<file path="src/rtl/matriz_soma_if.sv">
// Row-bus handshake bundle for the matrix adder sequencer.
// master drives operand rows and accepts results; slave is the sequencer.
interface matriz_soma_if #(
  parameter int ROW_W = 40
);
  logic [ROW_W-1:0] in_data;
  logic             in_valid;
  logic             in_ready;
  logic [ROW_W-1:0] out_data;
  logic             out_valid;
  logic             out_ready;

  modport master (
    output in_data, in_valid, out_ready,
    input  in_ready, out_data, out_valid
  );

  modport slave (
    input  in_data, in_valid, out_ready,
    output in_ready, out_data, out_valid
  );
endinterface

</file>
<file path="src/rtl/matriz_soma_ctrl.sv">
// Sequencer for the 5x5 signed matrix adder: loads A and B row by row,
// latches the external adder's sum and overflow, then streams the result.
module matriz_soma_ctrl #(
  parameter int ROWS   = 5,
  parameter int COLS   = 5,
  parameter int ELEM_W = 8
) (
  input  logic                        clk,
  input  logic                        rst_n,
  input  logic                        start,
  input  logic                        abort,
  matriz_soma_if.slave                bus,
  output logic [ROWS*COLS*ELEM_W-1:0] ula_a,
  output logic [ROWS*COLS*ELEM_W-1:0] ula_b,
  input  logic [ROWS*COLS*ELEM_W-1:0] ula_resultado,
  input  logic                        ula_overflow,
  output logic                        busy,
  output logic                        done,
  output logic                        overflow
);

  localparam int ROW_W = COLS * ELEM_W;
  localparam int MAT_W = ROWS * ROW_W;
  localparam int CNT_W = (ROWS > 1) ? $clog2(ROWS) : 1;

  typedef enum logic [2:0] {
    IDLE, LOAD_A, LOAD_B, EXEC, OUT
  } state_e;

  state_e           state_q, state_d;
  logic [CNT_W-1:0] r_q, r_d;
  logic [MAT_W-1:0] a_q, a_d;
  logic [MAT_W-1:0] b_q, b_d;
  logic [MAT_W-1:0] res_q, res_d;
  logic             ovf_q, ovf_d;
  logic             done_q, done_d;

  logic in_rdy;
  logic out_vld;
  logic in_fire;
  logic out_fire;
  logic last_row;

  always_ff @(posedge clk or negedge rst_n) begin
    if (!rst_n) begin
      state_q <= IDLE;
      r_q     <= '0;
      a_q     <= '0;
      b_q     <= '0;
      res_q   <= '0;
      ovf_q   <= 1'b0;
      done_q  <= 1'b0;
    end else begin
      state_q <= state_d;
      r_q     <= r_d;
      a_q     <= a_d;
      b_q     <= b_d;
      res_q   <= res_d;
      ovf_q   <= ovf_d;
      done_q  <= done_d;
    end
  end

  always_comb begin
    state_d = state_q;
    r_d     = r_q;
    a_d     = a_q;
    b_d     = b_q;
    res_d   = res_q;
    ovf_d   = ovf_q;
    done_d  = 1'b0;
    // abort wins over start and over any handshake in flight
    if (abort) begin
      state_d = IDLE;
      r_d     = '0;
      ovf_d   = 1'b0;
    end else begin
      unique case (state_q)
        IDLE: begin
          if (start) begin
            state_d = LOAD_A;
            r_d     = '0;
            ovf_d   = 1'b0;
          end
        end
        LOAD_A: begin
          if (in_fire) begin
            a_d[r_q*ROW_W +: ROW_W] = bus.in_data;
            if (last_row) begin
              r_d     = '0;
              state_d = LOAD_B;
            end else begin
              r_d = r_q + 1'b1;
            end
          end
        end
        LOAD_B: begin
          if (in_fire) begin
            b_d[r_q*ROW_W +: ROW_W] = bus.in_data;
            if (last_row) begin
              r_d     = '0;
              state_d = EXEC;
            end else begin
              r_d = r_q + 1'b1;
            end
          end
        end
        EXEC: begin
          res_d   = ula_resultado;
          ovf_d   = ula_overflow;
          state_d = OUT;
        end
        OUT: begin
          if (out_fire) begin
            if (last_row) begin
              r_d     = '0;
              done_d  = 1'b1;
              state_d = IDLE;
            end else begin
              r_d = r_q + 1'b1;
            end
          end
        end
        default: state_d = IDLE;
      endcase
    end
  end

  always_comb begin
    in_rdy   = (state_q == LOAD_A) || (state_q == LOAD_B);
    out_vld  = (state_q == OUT);
    in_fire  = in_rdy & bus.in_valid;
    out_fire = out_vld & bus.out_ready;
    last_row = (r_q == CNT_W'(ROWS - 1));
  end

  assign bus.in_ready  = in_rdy;
  assign bus.out_valid = out_vld;
  assign bus.out_data  = res_q[r_q*ROW_W +: ROW_W];
  assign ula_a         = a_q;
  assign ula_b         = b_q;
  assign busy          = (state_q != IDLE);
  assign done          = done_q;
  assign overflow      = ovf_q;

endmodule

</file>
<file path="src/flat_wrapper.sv">
// flat-port wrapper written by rule: the top's interface ports become plain ports
module matriz_soma_ctrl_flat 
#(
  parameter int ROWS   = 5,
  parameter int COLS   = 5,
  parameter int ELEM_W = 8
)
  (clk, rst_n, start, abort, ula_a, ula_b, ula_resultado, ula_overflow, busy, done, overflow, bus_in_data, bus_in_valid, bus_out_ready, bus_in_ready, bus_out_data, bus_out_valid);
  matriz_soma_if #(.ROW_W(((5) * (8)))) bus_i ();
  input  logic clk;
  input  logic rst_n;
  input  logic start;
  input  logic abort;
  output logic [ROWS*COLS*ELEM_W-1:0] ula_a;
  output logic [ROWS*COLS*ELEM_W-1:0] ula_b;
  input  logic [ROWS*COLS*ELEM_W-1:0] ula_resultado;
  input  logic ula_overflow;
  output logic busy;
  output logic done;
  output logic overflow;
  input wire logic [$bits(bus_i.in_data)-1:0] bus_in_data;
  input wire logic [$bits(bus_i.in_valid)-1:0] bus_in_valid;
  input wire logic [$bits(bus_i.out_ready)-1:0] bus_out_ready;
  output wire logic [$bits(bus_i.in_ready)-1:0] bus_in_ready;
  output wire logic [$bits(bus_i.out_data)-1:0] bus_out_data;
  output wire logic [$bits(bus_i.out_valid)-1:0] bus_out_valid;
  assign bus_i.in_data = bus_in_data;
  assign bus_i.in_valid = bus_in_valid;
  assign bus_i.out_ready = bus_out_ready;
  assign bus_in_ready = bus_i.in_ready;
  assign bus_out_data = bus_i.out_data;
  assign bus_out_valid = bus_i.out_valid;
  matriz_soma_ctrl #(.ROWS(ROWS), .COLS(COLS), .ELEM_W(ELEM_W)) u_core (.clk(clk), .rst_n(rst_n), .start(start), .abort(abort), .bus(bus_i), .ula_a(ula_a), .ula_b(ula_b), .ula_resultado(ula_resultado), .ula_overflow(ula_overflow), .busy(busy), .done(done), .overflow(overflow));
endmodule
</file>
<file path="config.mk">
export PLATFORM = ihp-sg13g2
export DESIGN_NAME = matriz_soma_ctrl_flat
export DESIGN_NICKNAME = d
export VERILOG_FILES = /design/src/rtl/matriz_soma_if.sv /design/src/rtl/matriz_soma_ctrl.sv /design/src/flat_wrapper.sv
export SDC_FILE = /design/constraint.sdc
export NUM_CORES = 1
export LEC_CHECK = 0
export ABC_AREA = 0
export BUFFER_PORTS_ARGS = -buffer_cell sg13g2_buf_2
export CAP_MARGIN = 0
export CORE_ASPECT_RATIO = 0.75
export CORE_MARGIN = 20
export CORE_UTILIZATION = 45
export CTS_BUF_LIST = sg13g2_buf_8
export DETAILED_ROUTE_END_ITERATION = 12
export PLACE_DENSITY = 0.73
export SLEW_MARGIN = 20
export SYNTH_ARGS = -nofsm -noshare
export SYNTH_HDL_FRONTEND = slang
export SYNTH_SLANG_ARGS = --single-unit
export TNS_END_PERCENT = 30
</file>
<file path="constraint.sdc">
create_clock -name clk -period 1.3 [get_ports clk]
set_clock_uncertainty 0.2 [all_clocks]
set_input_delay 0 -clock clk [delete_from_list [all_inputs] [get_ports clk]]
set_output_delay 0 -clock clk [all_outputs]
set_load 0.02 [all_outputs]
</file>
==> results.py, run 1 <==
metrics = {
    "outcome": {
        "status": "complete, but fails checks",
        "failed_checks": "max-fanout violations, negative setup slack",
    },
    "clock_tree": {
        "ctsLongestPathBuffers": 3,
        "clock_tree_from_tritoncts": "built",
        "clk_pin_slew_worst_paths_ns": 0.04,
        "insertion_delay_of_the_later_clocked_pin_in_the_worst_skew_pair_ns": 0.37,
        "cts_root_buf": "sg13g2_buf_8",
        "h-tree-depth": 4,
        "cts_sinks": 608,
        "tritoncts_buffers": 94,
    },
    "floorplan": {
        "floorplan.core_area_sq_mm": 0.106,
        "ios": 692,
        "starting_density_of_the_core_pct": 45.9,
        "fp-row-count": 74,
        "nWellTaps": 0,
        "die_x_microns": 420,
        "fp.dieArea_sq_mm": 0.136,
        "dieHeight_microns": 325,
    },
    "timing": {
        "fanout_violations": 1,
        "report.final.setup_viol": 651,
        "final.period_utilization_pct": 130,
        "slew_headroom_pct": 87.4,
        "setup_ws_ns": -0.388,
        "fmax_mhz": 592,
        "setup-tns-final_ns": -147.21,
        "rsz0062_at_grt": "true",
        "final_max_slew_viol_count": 0,
        "fin_crit_ns": 1.69,
        "finalHoldViolations": 0,
        "worst_slew_pin_slew_ns": 0.317,
    },
    "global_routing": {
        "global_route_wire_length_before_repair_mm": 219,
        "initial_antenna_violation_count": 1,
        "grt_usage_pct": 14.5,
        "first_global_vias": 22860,
        "grt_start_max_net_pins": 17,
        "grt_overflow_total": 0,
    },
    "synthesis": {
        "mappedNetlistArea_sq_mm": 0.0486,
        "yosys_warnings": 1,
        "synth_cell_types": 32,
        "synth.yosys.seq_area_share_pct": 61.2,
        "synth-seq-cells": 608,
        "syn-instance-count": 1792,
        "syn-mean-instance-area_sq_um": 27.1,
        "synth.net_count": 2039,
    },
    "cells_and_area": {
        "finish.instance_area_sq_mm": 0.0702,
        "proportion_of_layout_cells_with_a_drive_suffix_above_1_pct": 34.6,
        "area_growth_syn_to_layout_pct": 44.4,
        "fillers": 4278,
        "most-common-layout-cells": "sg13g2_buf_2, sg13g2_mux2_1, sg13g2_dfrbpq_1, sg13g2_dlygate4sd3_1, sg13g2_buf_8",
        "nets": 3570,
        "mostFrequentLayoutCell": "sg13g2_buf_2",
        "multi_input_comb_area_sq_mm": 0.0157,
        "sequential_cell_area_sq_mm": 0.0298,
    },
    "power_and_ir_drop": {
        "post-layout-total-power_mw": 56.3,
        "combPwrFrac_pct": 21.6,
        "power.sequential.fraction_pct": 59.8,
        "power_per_cell_area_mw_per_mm2": 801,
        "power_report.internal_total_mw": 43.6,
        "net_switching_mw": 12.7,
        "clockPowerShare_pct": 18.6,
        "p_sw_share_pct": 22.6,
        "power.leakage_nw": 3060,
        "vdd_drop_max_uv": 26500,
    },
    "critical_path": {
        "worst-endpoint-arrival_ns": 1.49,
        "crit_required_ns": 1.10,
        "timing.critical_path.fanout_max": 7,
        "worst_setup_path_end_kind": "primary output",
        "startpoint_type_of_the_worst_setup_path": "register",
        "crit_path_category": "register to primary output",
    },
    "placement": {
        "dp_hpwl_mm": 111,
        "place_ws_ns": -0.373,
        "placed_area_sq_mm": 0.0575,
        "port_buffers": 691,
        "globalplace.congestion": 0.544,
    },
    "drt": {
        "num_vias": 22660,
        "metal2Wirelength_mm": 85.1,
        "detail_routed_net_length_per_standard_cell_microns": 48.1,
        "antenna_left": 0,
        "drt_wl_total_mm": 160,
        "drc": 0,
        "detailedRoute.firstIterationViolations": 2200,
        "metal3WireLength_mm": 58.3,
        "vias_per_cell": 6.81,
        "metal4_length_mm": 16.5,
        "drt_pre_antenna_iters": 4,
    },
    "run": {
        "maxCapViolCount": 0,
    },
    "hold_path": {
        "worst_hold_path_type": "primary input to register",
    },
}
==> final cells by class <==
cell class	count	area share, %
Sequential cell	608	42.4
Timing Repair Buffer	1630	31.5
Multi-Input combinational cell	939	22.4
Clock buffer	97	3.26
Inverter	50	0.460
Clock inverter	3	0.0336
Antenna cell	1	0.00775
==> synthesized netlist by cell type (all sizes together) <==
cell    number  share of area (%)
a21oi       29               0.64
nand3        9               0.17
mux4        40                3.1
nor4         1              0.022
a221oi      17               0.51
nand2b       8               0.15
o21ai       34               0.63
nor2b       22               0.44
or2          1              0.019
nand2       38               0.57
nand4        4              0.090
inv         50               0.57
nand3b       3              0.078
nor3         5              0.093
buf        195                6.2
mux2       623                 23
or3          1              0.026
or4          2              0.060
and2        18               0.34
a21o         9               0.23
xnor2        1              0.030
dfrbpq     608                 61
nor2        18               0.28
a22oi       56                1.2
==> critical path: stages, from the launching register on <==
cell and delay (ns):
sg13g2_dfrbpq_2 0.21, sg13g2_nor2b_2 0.15, sg13g2_buf_8 0.10, sg13g2_and2_1 0.09, sg13g2_buf_8 0.09, sg13g2_buf_2 0.09, sg13g2_buf_8 0.08, sg13g2_a22oi_1 0.13
sg13g2_inv_2 0.08, sg13g2_buf_8 0.09
==> cell families (layout without fill, tap and decap cells) <==
kind of cell	Yosys count	after routing	synth area share, %
flops	608	608	61.2
other cells	0	1	0
mux	663	663	26.4
compound gates	145	145	3.27
xor+xnor	1	1	0.0298
simple gates	130	130	2.33
buf+inv	245	1780	6.77
==> per-stage QoR <==
step / instances / util, % / hold WS (ns)
final: 3328 / 66.2 / 0.0851
after global routing: 3328 / 66.2 / 0.0220
after CTS: 3296 / 65.2 / 0.00376
after detailed placement: 2706 / 54.2 / -0.00996
after global placement: 2703 / 54.2 / -0.00924
after floorplan: 1792 / - / -0.104
==> power groups by stage <==
stage          logic [mW]  clock network (mW)  registers, mW
2_1_floorplan        4.61                   0           33.6
4_1_cts              10.9                10.2           33.2
3_3_place_gp         9.17                   0           33.3
3_5_place_dp         9.31                   0           33.4
5_1_grt              12.7                11.1           33.9
6_report             12.1                10.5           33.7
==> metal layers <==
layer / GRT usage, % / vias to the layer above / share of wire, %
Metal1: - / 10012 / -
Metal2: 37.3 / 11353 / 53
Metal4: 3.39 / 19 / 10
Metal3: 19.4 / 1276 / 36
Metal5: 0.00494 / - / 0.094
==> sequential cells by signal, indices dropped and copies added (netlist names) <==
name,cells
u_core.overflow,1
u_core.done,1
u_core.r_q,3
u_core.ula_a,200
u_core.res_q,200
u_core.state_q,3
u_core.ula_b,200
==> worst paths after layout <==
path	start	end	slack, ns	cells after the start
min in group asynchronous	rst_n	u_core.ula_b[10]	0.20	3
max in group asynchronous	rst_n	u_core.ula_b[190]	0.13	6
worst min-delay path	bus_in_data[20]	u_core.ula_a[60]	0.09	3
worst min register to register	u_core.ula_a[147]	u_core.ula_a[147]	0.10	2
worst max register to register	u_core.r_q[1]	u_core.ula_b[98]	-0.37	10
worst max-delay path	u_core.r_q[2]	bus_out_data[27]	-0.39	9
==> repair_timing <==
item                                   CTS  global route
endpoints found under the hold margin  608             2
pin swaps                               50            40
hold buffers                           445             2
setup buffers                           46            33
setup endpoints to repair              611           651
resized for setup                      174            84
No activity file was read; power rests on OpenSTA's default activity.
==> run 2, diff against run 1 <==
--- a/config.mk
+++ b/config.mk
@@ -6,14 +6,13 @@
 export NUM_CORES = 1
 export LEC_CHECK = 0
 export ABC_AREA = 0
-export BUFFER_PORTS_ARGS = -buffer_cell sg13g2_buf_2
+export BUFFER_PORTS_ARGS = -buffer_cell sg13g2_buf_1
 export CAP_MARGIN = 0
-export CORE_ASPECT_RATIO = 0.75
 export CORE_MARGIN = 20
 export CORE_UTILIZATION = 45
 export CTS_BUF_LIST = sg13g2_buf_8
 export DETAILED_ROUTE_END_ITERATION = 12
-export PLACE_DENSITY = 0.73
+export PLACE_DENSITY = 0.7
 export SLEW_MARGIN = 20
 export SYNTH_ARGS = -nofsm -noshare
 export SYNTH_HDL_FRONTEND = slang
==> constraint.sdc (replaced) <==
create_clock -name clk -period 2 [get_ports clk]
set_clock_uncertainty 0.2 [all_clocks]
set_input_delay 0 -clock clk [delete_from_list [all_inputs] [get_ports clk]]
set_output_delay 0 -clock clk [all_outputs]
set_load 0.02 [all_outputs]
==> run 2 against run 1 <==
The run ends with max-fanout violations unresolved; clock-buffer cell count unchanged; power decreased by 38%; clock power decreased by 36%; final area decreased by 9.9%; first-iteration DRC count decreased by 32%; combinational power decreased by 48%; die area decreased by 0.20%; non-clock buffer count decreased by 167; critical path type is now register to register; largest cell class unchanged; largest power group unchanged; highest routed layer unchanged.
==> results.py, run 2 (same netlist as run 1, synthesis figures left out) <==
metrics = {
    "critical_path": {
        "crit_path_category": "register to register",
        "worst-endpoint-arrival_ns": 1.96,
        "worst_path_most_repeated_cell": "sg13g2_buf_1",
        "startpoint_type_of_the_worst_setup_path": "register",
        "worst_setup_path_end_kind": "register",
        "largest_stage_delay_worst_path_ns": 0.29,
        "critical_path.slowest_cell": "sg13g2_buf_1",
        "timing.critical_path.cells": "or2_1 -> nor2_1 -> buf_8 -> buf_1 -> buf_1 -> buf_1 -> mux2_1",
        "timing.critical_path.fanout_max": 8,
        "crit_required_ns": 2.07,
    },
    "global_routing": {
        "global_route_wire_length_before_repair_mm": 203,
        "grt_start_max_net_pins": 17,
        "grt_overflow_total": 0,
        "first_global_vias": 21820,
        "initial_antenna_violation_count": 0,
        "grt_usage_pct": 13.5,
    },
    "floorplan": {
        "starting_density_of_the_core_pct": 45.6,
        "die_x_microns": 369,
        "nWellTaps": 0,
        "floorplan.core_area_sq_mm": 0.107,
        "fp-row-count": 86,
        "dieHeight_microns": 369,
        "ios": 692,
        "fp.dieArea_sq_mm": 0.136,
    },
    "hold_path": {
        "worst_hold_path_type": "register to register",
    },
    "drt": {
        "drt_pre_antenna_iters": 5,
        "antenna_left": 0,
        "detail_routed_net_length_per_standard_cell_microns": 46.2,
        "vias_per_cell": 6.67,
        "drt_wl_total_mm": 146,
        "num_vias": 21084,
        "drc": 0,
        "detailedRoute.firstIterationViolations": 1500,
    },
    "clock_tree": {
        "cts_sinks": 608,
        "ctsLongestPathBuffers": 3,
        "tritoncts_buffers": 94,
        "clk_pin_slew_worst_paths_ns": 0.04,
        "clock_tree_from_tritoncts": "built",
        "insertion_delay_of_the_later_clocked_pin_in_the_worst_skew_pair_ns": 0.39,
        "cts_root_buf": "sg13g2_buf_8",
        "h-tree-depth": 4,
    },
    "timing": {
        "final_max_slew_viol_count": 0,
        "slew_headroom_pct": 79.9,
        "setup_ws_ns": 0.116,
        "fin_crit_ns": 1.88,
        "final.period_utilization_pct": 94.2,
        "fanout_violations": 1,
        "worst_slew_pin_slew_ns": 0.503,
        "fmax_mhz": 531,
        "report.final.setup_viol": 0,
        "holdWs_ns": 0.0957,
        "finalHoldViolations": 0,
    },
    "cells_and_area": {
        "proportion_of_layout_cells_with_a_drive_suffix_above_1_pct": 7.34,
        "most-common-layout-cells": "sg13g2_buf_1, sg13g2_mux2_1, sg13g2_dfrbpq_1, sg13g2_dlygate4sd3_1, sg13g2_buf_8",
        "fillers": 4779,
        "nets": 3403,
        "finish.instance_area_sq_mm": 0.0633,
        "multi_input_comb_area_sq_mm": 0.0156,
        "mostFrequentLayoutCell": "sg13g2_buf_1",
        "sequential_cell_area_sq_mm": 0.0298,
        "area_growth_syn_to_layout_pct": 30.1,
    },
    "power_and_ir_drop": {
        "vdd_drop_max_uv": 9100,
        "power_per_cell_area_mw_per_mm2": 550,
        "power.leakage_nw": 3320,
    },
    "outcome": {
        "status": "complete, but fails checks",
        "failed_checks": "max-fanout violations",
    },
    "placement": {
        "dp_hpwl_mm": 104,
        "port_buffers": 691,
        "globalplace.congestion": 0.662,
        "placed_area_sq_mm": 0.0534,
        "place_ws_ns": 0.144,
    },
    "run": {
        "maxCapViolCount": 0,
    },
}
run 2: cell count changes in the layout (fill, tap and decap cells not counted), moves of 8 or more:
cell	previous run	this run
sg13g2_buf_1	204	904
sg13g2_buf_2	733	62
sg13g2_buf_8	258	117
sg13g2_buf_16	53	0
sg13g2_inv_1	29	46
sg13g2_inv_2	22	5
sg13g2_a21oi_1	8	20
sg13g2_a21oi_2	21	9
sg13g2_nor2_1	7	15
sg13g2_nor2_2	11	3
run 2: final timing paths:
kind | startpoint | endpoint | slack (ns) | cells past startpoint
max reg2reg | u_core.state_q[2] | u_core.res_q[20] | 0.12 | 7
max in group asynchronous | rst_n | u_core.ula_a[68] | 0.65 | 7
min | u_core.ula_a[149] | u_core.ula_a[149] | 0.1 | 2
min reg2reg | u_core.ula_a[149] | u_core.ula_a[149] | 0.1 | 2
min in group asynchronous | rst_n | u_core.res_q[76] | 0.24 | 4
max | u_core.state_q[2] | u_core.res_q[20] | 0.12 | 7
run 2: layout make-up:
class                           count  area share [%]
Antenna cell                        1         0.00860
Sequential cell                   608            47.1
Clock buffer                       97            3.61
Timing Repair Buffer             1463            24.2
Multi-Input combinational cell    939            24.6
Inverter                           50           0.441
Clock inverter                      2          0.0401
run 2: report_power, final:
| group | total, mW | switching [mW] | internal, mW |
|---|---|---|---|
| Clock | 6.70 | 3.12 | 3.58 |
| Sequential | 21.8 | 1.41 | 20.4 |
| Combinational | 6.26 | 3.17 | 3.09 |
| Total | 34.8 | 7.69 | 27.1 |
run 2: layer usage:
layer	vias up	track usage (%)	wire length, microns
Metal5	-	0.0422	288
Metal4	31	0.780	7280
Metal3	849	21.9	66400
Metal2	10566	32.4	72000
Metal1	9638	-	-
run 2: worst max-delay path, delay by kind of cell, from the launching register on:
| kind | cells | cell delay, ns |
|---|---|---|
| simple gates | 2 | 0.28 |
| flops | 1 | 0.24 |
| buf+inv | 4 | 0.79 |
| mux | 1 | 0.24 |
run 2: per-stage QoR:
stage / power, mW / cells / util, % / setup TNS (ns)
global placement: 26.9 / 2609 / 50.0 / 0
detailed placement: 27.1 / 2609 / 50.0 / 0
finish: 34.8 / 3160 / 59.3 / 0
floorplan: 24.8 / 1792 / - / 0
CTS: 34.1 / 3159 / 59.1 / 0
global route: 35.7 / 3159 / 59.3 / -0.0935
run 2: repair_timing:
item | 4_1_cts | 5_1_grt
pin swaps | 0 | 2
gates resized for setup | 17 | 47
hold buffers | 450 | 0
endpoints found under the setup margin | 39 | 66
setup buffers | 1 | 0
hold endpoints to repair | 462 | 0
==> run 3, diff against run 2 <==
--- a/config.mk
+++ b/config.mk
@@ -9,10 +9,11 @@
 export BUFFER_PORTS_ARGS = -buffer_cell sg13g2_buf_1
 export CAP_MARGIN = 0
 export CORE_MARGIN = 20
-export CORE_UTILIZATION = 45
+export CORE_UTILIZATION = 50
 export CTS_BUF_LIST = sg13g2_buf_8
 export DETAILED_ROUTE_END_ITERATION = 12
-export PLACE_DENSITY = 0.7
+export PLACE_DENSITY = 0.77
+export RECOVER_POWER = 50
 export SLEW_MARGIN = 20
 export SYNTH_ARGS = -nofsm -noshare
 export SYNTH_HDL_FRONTEND = slang
==> run 3 against run 2 <==
The run ends with negative hold slack, max-fanout violations unresolved; critical path depth grew 2; maximum frequency decreased by 4.8%; combinational power up 8.8%; clock-buffer cell count rose by 1; via count increased by 8.9%; non-clock buffer count rose by 2; flip-flop and latch count did not move; global-route usage grew 2.5 points; sequential power rose by 2%; setup slack worse by 0.094 ns; power is 3.5% higher; first-iteration DRC count increased by 76%; critical path type is now register to primary output; largest cell class unchanged.
==> results.py, run 3 (same netlist as run 1, synthesis figures left out) <==
metrics = {
    "cells_and_area": {
        "finish.cell_count_without_fillers": 3166,
        "fillers": 3756,
        "proportion_of_layout_cells_with_a_drive_suffix_above_1_pct": 6.19,
        "sequential_cell_area_sq_mm": 0.0298,
        "nets": 3405,
        "mostFrequentLayoutCell": "sg13g2_buf_1",
        "finish.instance_area_sq_mm": 0.0631,
        "final_core_occ_pct": 66.2,
        "multi_input_comb_area_sq_mm": 0.0156,
        "area_growth_syn_to_layout_pct": 29.7,
        "most-common-layout-cells": "sg13g2_buf_1, sg13g2_mux2_1, sg13g2_dfrbpq_1, sg13g2_dlygate4sd3_1, sg13g2_buf_8",
    },
    "global_routing": {
        "grt_start_max_net_pins": 17,
        "grt_usage_pct": 16.0,
        "global_route_wire_length_before_repair_mm": 215,
        "first_global_vias": 22809,
        "grt_overflow_total": 0,
        "initial_antenna_violation_count": 2,
    },
    "timing": {
        "report.final.setup_viol": 0,
        "fmax_mhz": 506,
        "setup-tns-final_ns": 0,
        "final.period_utilization_pct": 98.9,
        "rsz0062_at_grt": "true",
        "final_max_slew_viol_count": 0,
        "slew_headroom_pct": 71.3,
        "finalHoldViolations": 1,
        "worst_slew_pin_slew_ns": 0.719,
        "fanout_violations": 1,
        "fin_crit_ns": 1.98,
        "holdWs_ns": -0.000147,
    },
    "drt": {
        "drt_pre_antenna_iters": 5,
        "metal2Wirelength_mm": 69.0,
        "detail_routed_net_length_per_standard_cell_microns": 53.9,
        "drc": 0,
        "drt_wl_total_mm": 171,
        "vias_per_cell": 7.25,
        "num_vias": 22955,
        "metal3WireLength_mm": 80.9,
        "metal4_length_mm": 17.0,
        "antenna_left": 0,
        "detailedRoute.firstIterationViolations": 2638,
    },
    "floorplan": {
        "nWellTaps": 0,
        "ios": 692,
        "fp-row-count": 81,
        "die_x_microns": 352,
        "starting_density_of_the_core_pct": 51.0,
        "floorplan.core_area_sq_mm": 0.0954,
        "fp.dieArea_sq_mm": 0.124,
        "dieHeight_microns": 352,
    },
    "run": {
        "maxCapViolCount": 0,
    },
    "critical_path": {
        "crit_required_ns": 1.80,
        "kind_of_cell_adding_the_most_delay_to_the_critical_path": "buffers and inverters",
        "crit_cells": 9,
        "startpoint_type_of_the_worst_setup_path": "register",
        "largest_stage_delay_worst_path_ns": 0.22,
        "timing.critical_path.buf_inv": 7,
        "rr_worst_depth": 8,
        "worst_path_most_repeated_cell": "sg13g2_buf_1",
        "timing.critical_path.cells": "buf_2 -> inv_4 -> buf_1 -> and2_2 -> buf_2 -> buf_1 -> a22oi_1 -> inv_1 -> buf_1",
        "crit_path_category": "register to primary output",
        "critical_path.slowest_cell": "sg13g2_and2_2",
        "timing.critical_path.fanout_max": 8,
        "worst-endpoint-arrival_ns": 1.78,
        "worst_setup_path_end_kind": "primary output",
    },
    "placement": {
        "numPlacedInstances": 2611,
        "globalplace.congestion": 0.678,
        "dp_hpwl_mm": 105,
        "placed_area_sq_mm": 0.0533,
        "port_buffers": 691,
    },
    "outcome": {
        "status": "complete, but fails checks",
        "failed_checks": "negative hold slack, max-fanout violations",
    },
    "clock_tree": {
        "insertion_delay_of_the_later_clocked_pin_in_the_worst_skew_pair_ns": 0.39,
        "ctsLongestPathBuffers": 3,
        "clk_pin_slew_worst_paths_ns": 0.04,
        "cts_sinks": 608,
        "cts_root_buf": "sg13g2_buf_8",
        "tritoncts_buffers": 94,
        "h-tree-depth": 4,
        "clock_tree_from_tritoncts": "built",
    },
    "power_and_ir_drop": {
        "vdd_drop_max_uv": 6870,
        "power_per_cell_area_mw_per_mm2": 571,
        "post-layout-total-power_mw": 36.0,
        "power.leakage_nw": 2640,
    },
    "hold_path": {
        "worst_hold_path_type": "primary input to asynchronous set/reset pin",
    },
}
## run 3: changes by cell type in the layout (fill, tap and decap cells not counted), moves of 3 or more
| cell | change |
|---|---|
| sg13g2_buf_8 | -6 |
| sg13g2_buf_4 | -9 |
| sg13g2_inv_1 | +5 |
| sg13g2_buf_2 | -16 |
| sg13g2_buf_1 | +35 |
| sg13g2_inv_2 | -3 |
## run 3: worst register-to-register path, stage delays in order, from the launching register on
cell             delay [ns]
sg13g2_dfrbpq_1        0.24
sg13g2_buf_1           0.17
sg13g2_nand2_1         0.10
sg13g2_nor2_1          0.12
sg13g2_buf_8           0.13
sg13g2_buf_8           0.10
sg13g2_buf_1           0.17
sg13g2_buf_1           0.32
sg13g2_mux2_1          0.27
## run 3: final cells by class
cell class,instances,area share [%]
sequential,608,47.2
multi-input combinational,939,24.7
timing repair buffer,1465,24.0
clock buffer,98,3.66
inverter,50,0.443
clock inverter,4,0.0374
antenna,2,0.0172
## run 3: timing repair
action                                  CTS  global route
hold buffers                            446             3
gates resized for setup                  17            32
endpoints found under the setup margin   35            39
hold endpoints to repair                427             3
setup buffers                             0             3
## run 3: layer usage
layer   global-route usage, %  part of all wire, %
Metal2                   33.5                   40
Metal3                   28.5                   47
Metal4                   1.42                  9.9
Metal5                  0.864                  2.2
## run 3: power breakdown
group | internal [mW] | switching (mW) | total, mW
registers | 20.4 | 1.81 | 22.3
clock network | 3.62 | 3.34 | 6.96
logic | 3.07 | 3.74 | 6.81
## run 3: path summary, 6_finish.rpt
kind / from / end / slack [ns]
hold reg to reg: u_core.ula_a[149] / u_core.ula_a[149] / 0.11
min in group clk: u_core.ula_a[149] / u_core.ula_a[149] / 0.11
max in group asynchronous: rst_n / u_core.res_q[192] / 0.65
hold / removal: rst_n / u_core.res_q[186] / -0.0001
setup / recovery: u_core.r_q[0] / bus_out_data[17] / 0.02
setup reg to reg: u_core.state_q[0] / u_core.res_q[171] / 0.05
## run 3: through the flow
| step | hold WS [ns] | setup slack, ns |
|---|---|---|
| 3_3_place_gp | -0.0113 | 0.214 |
| 6_report | -0.000147 | 0.0222 |
| 2_1_floorplan | -0.104 | 0.692 |
| 3_5_place_dp | -0.0108 | 0.161 |
| 5_1_grt | -0.0208 | -0.0917 |
| 4_1_cts | 0.000374 | 0.0188 |
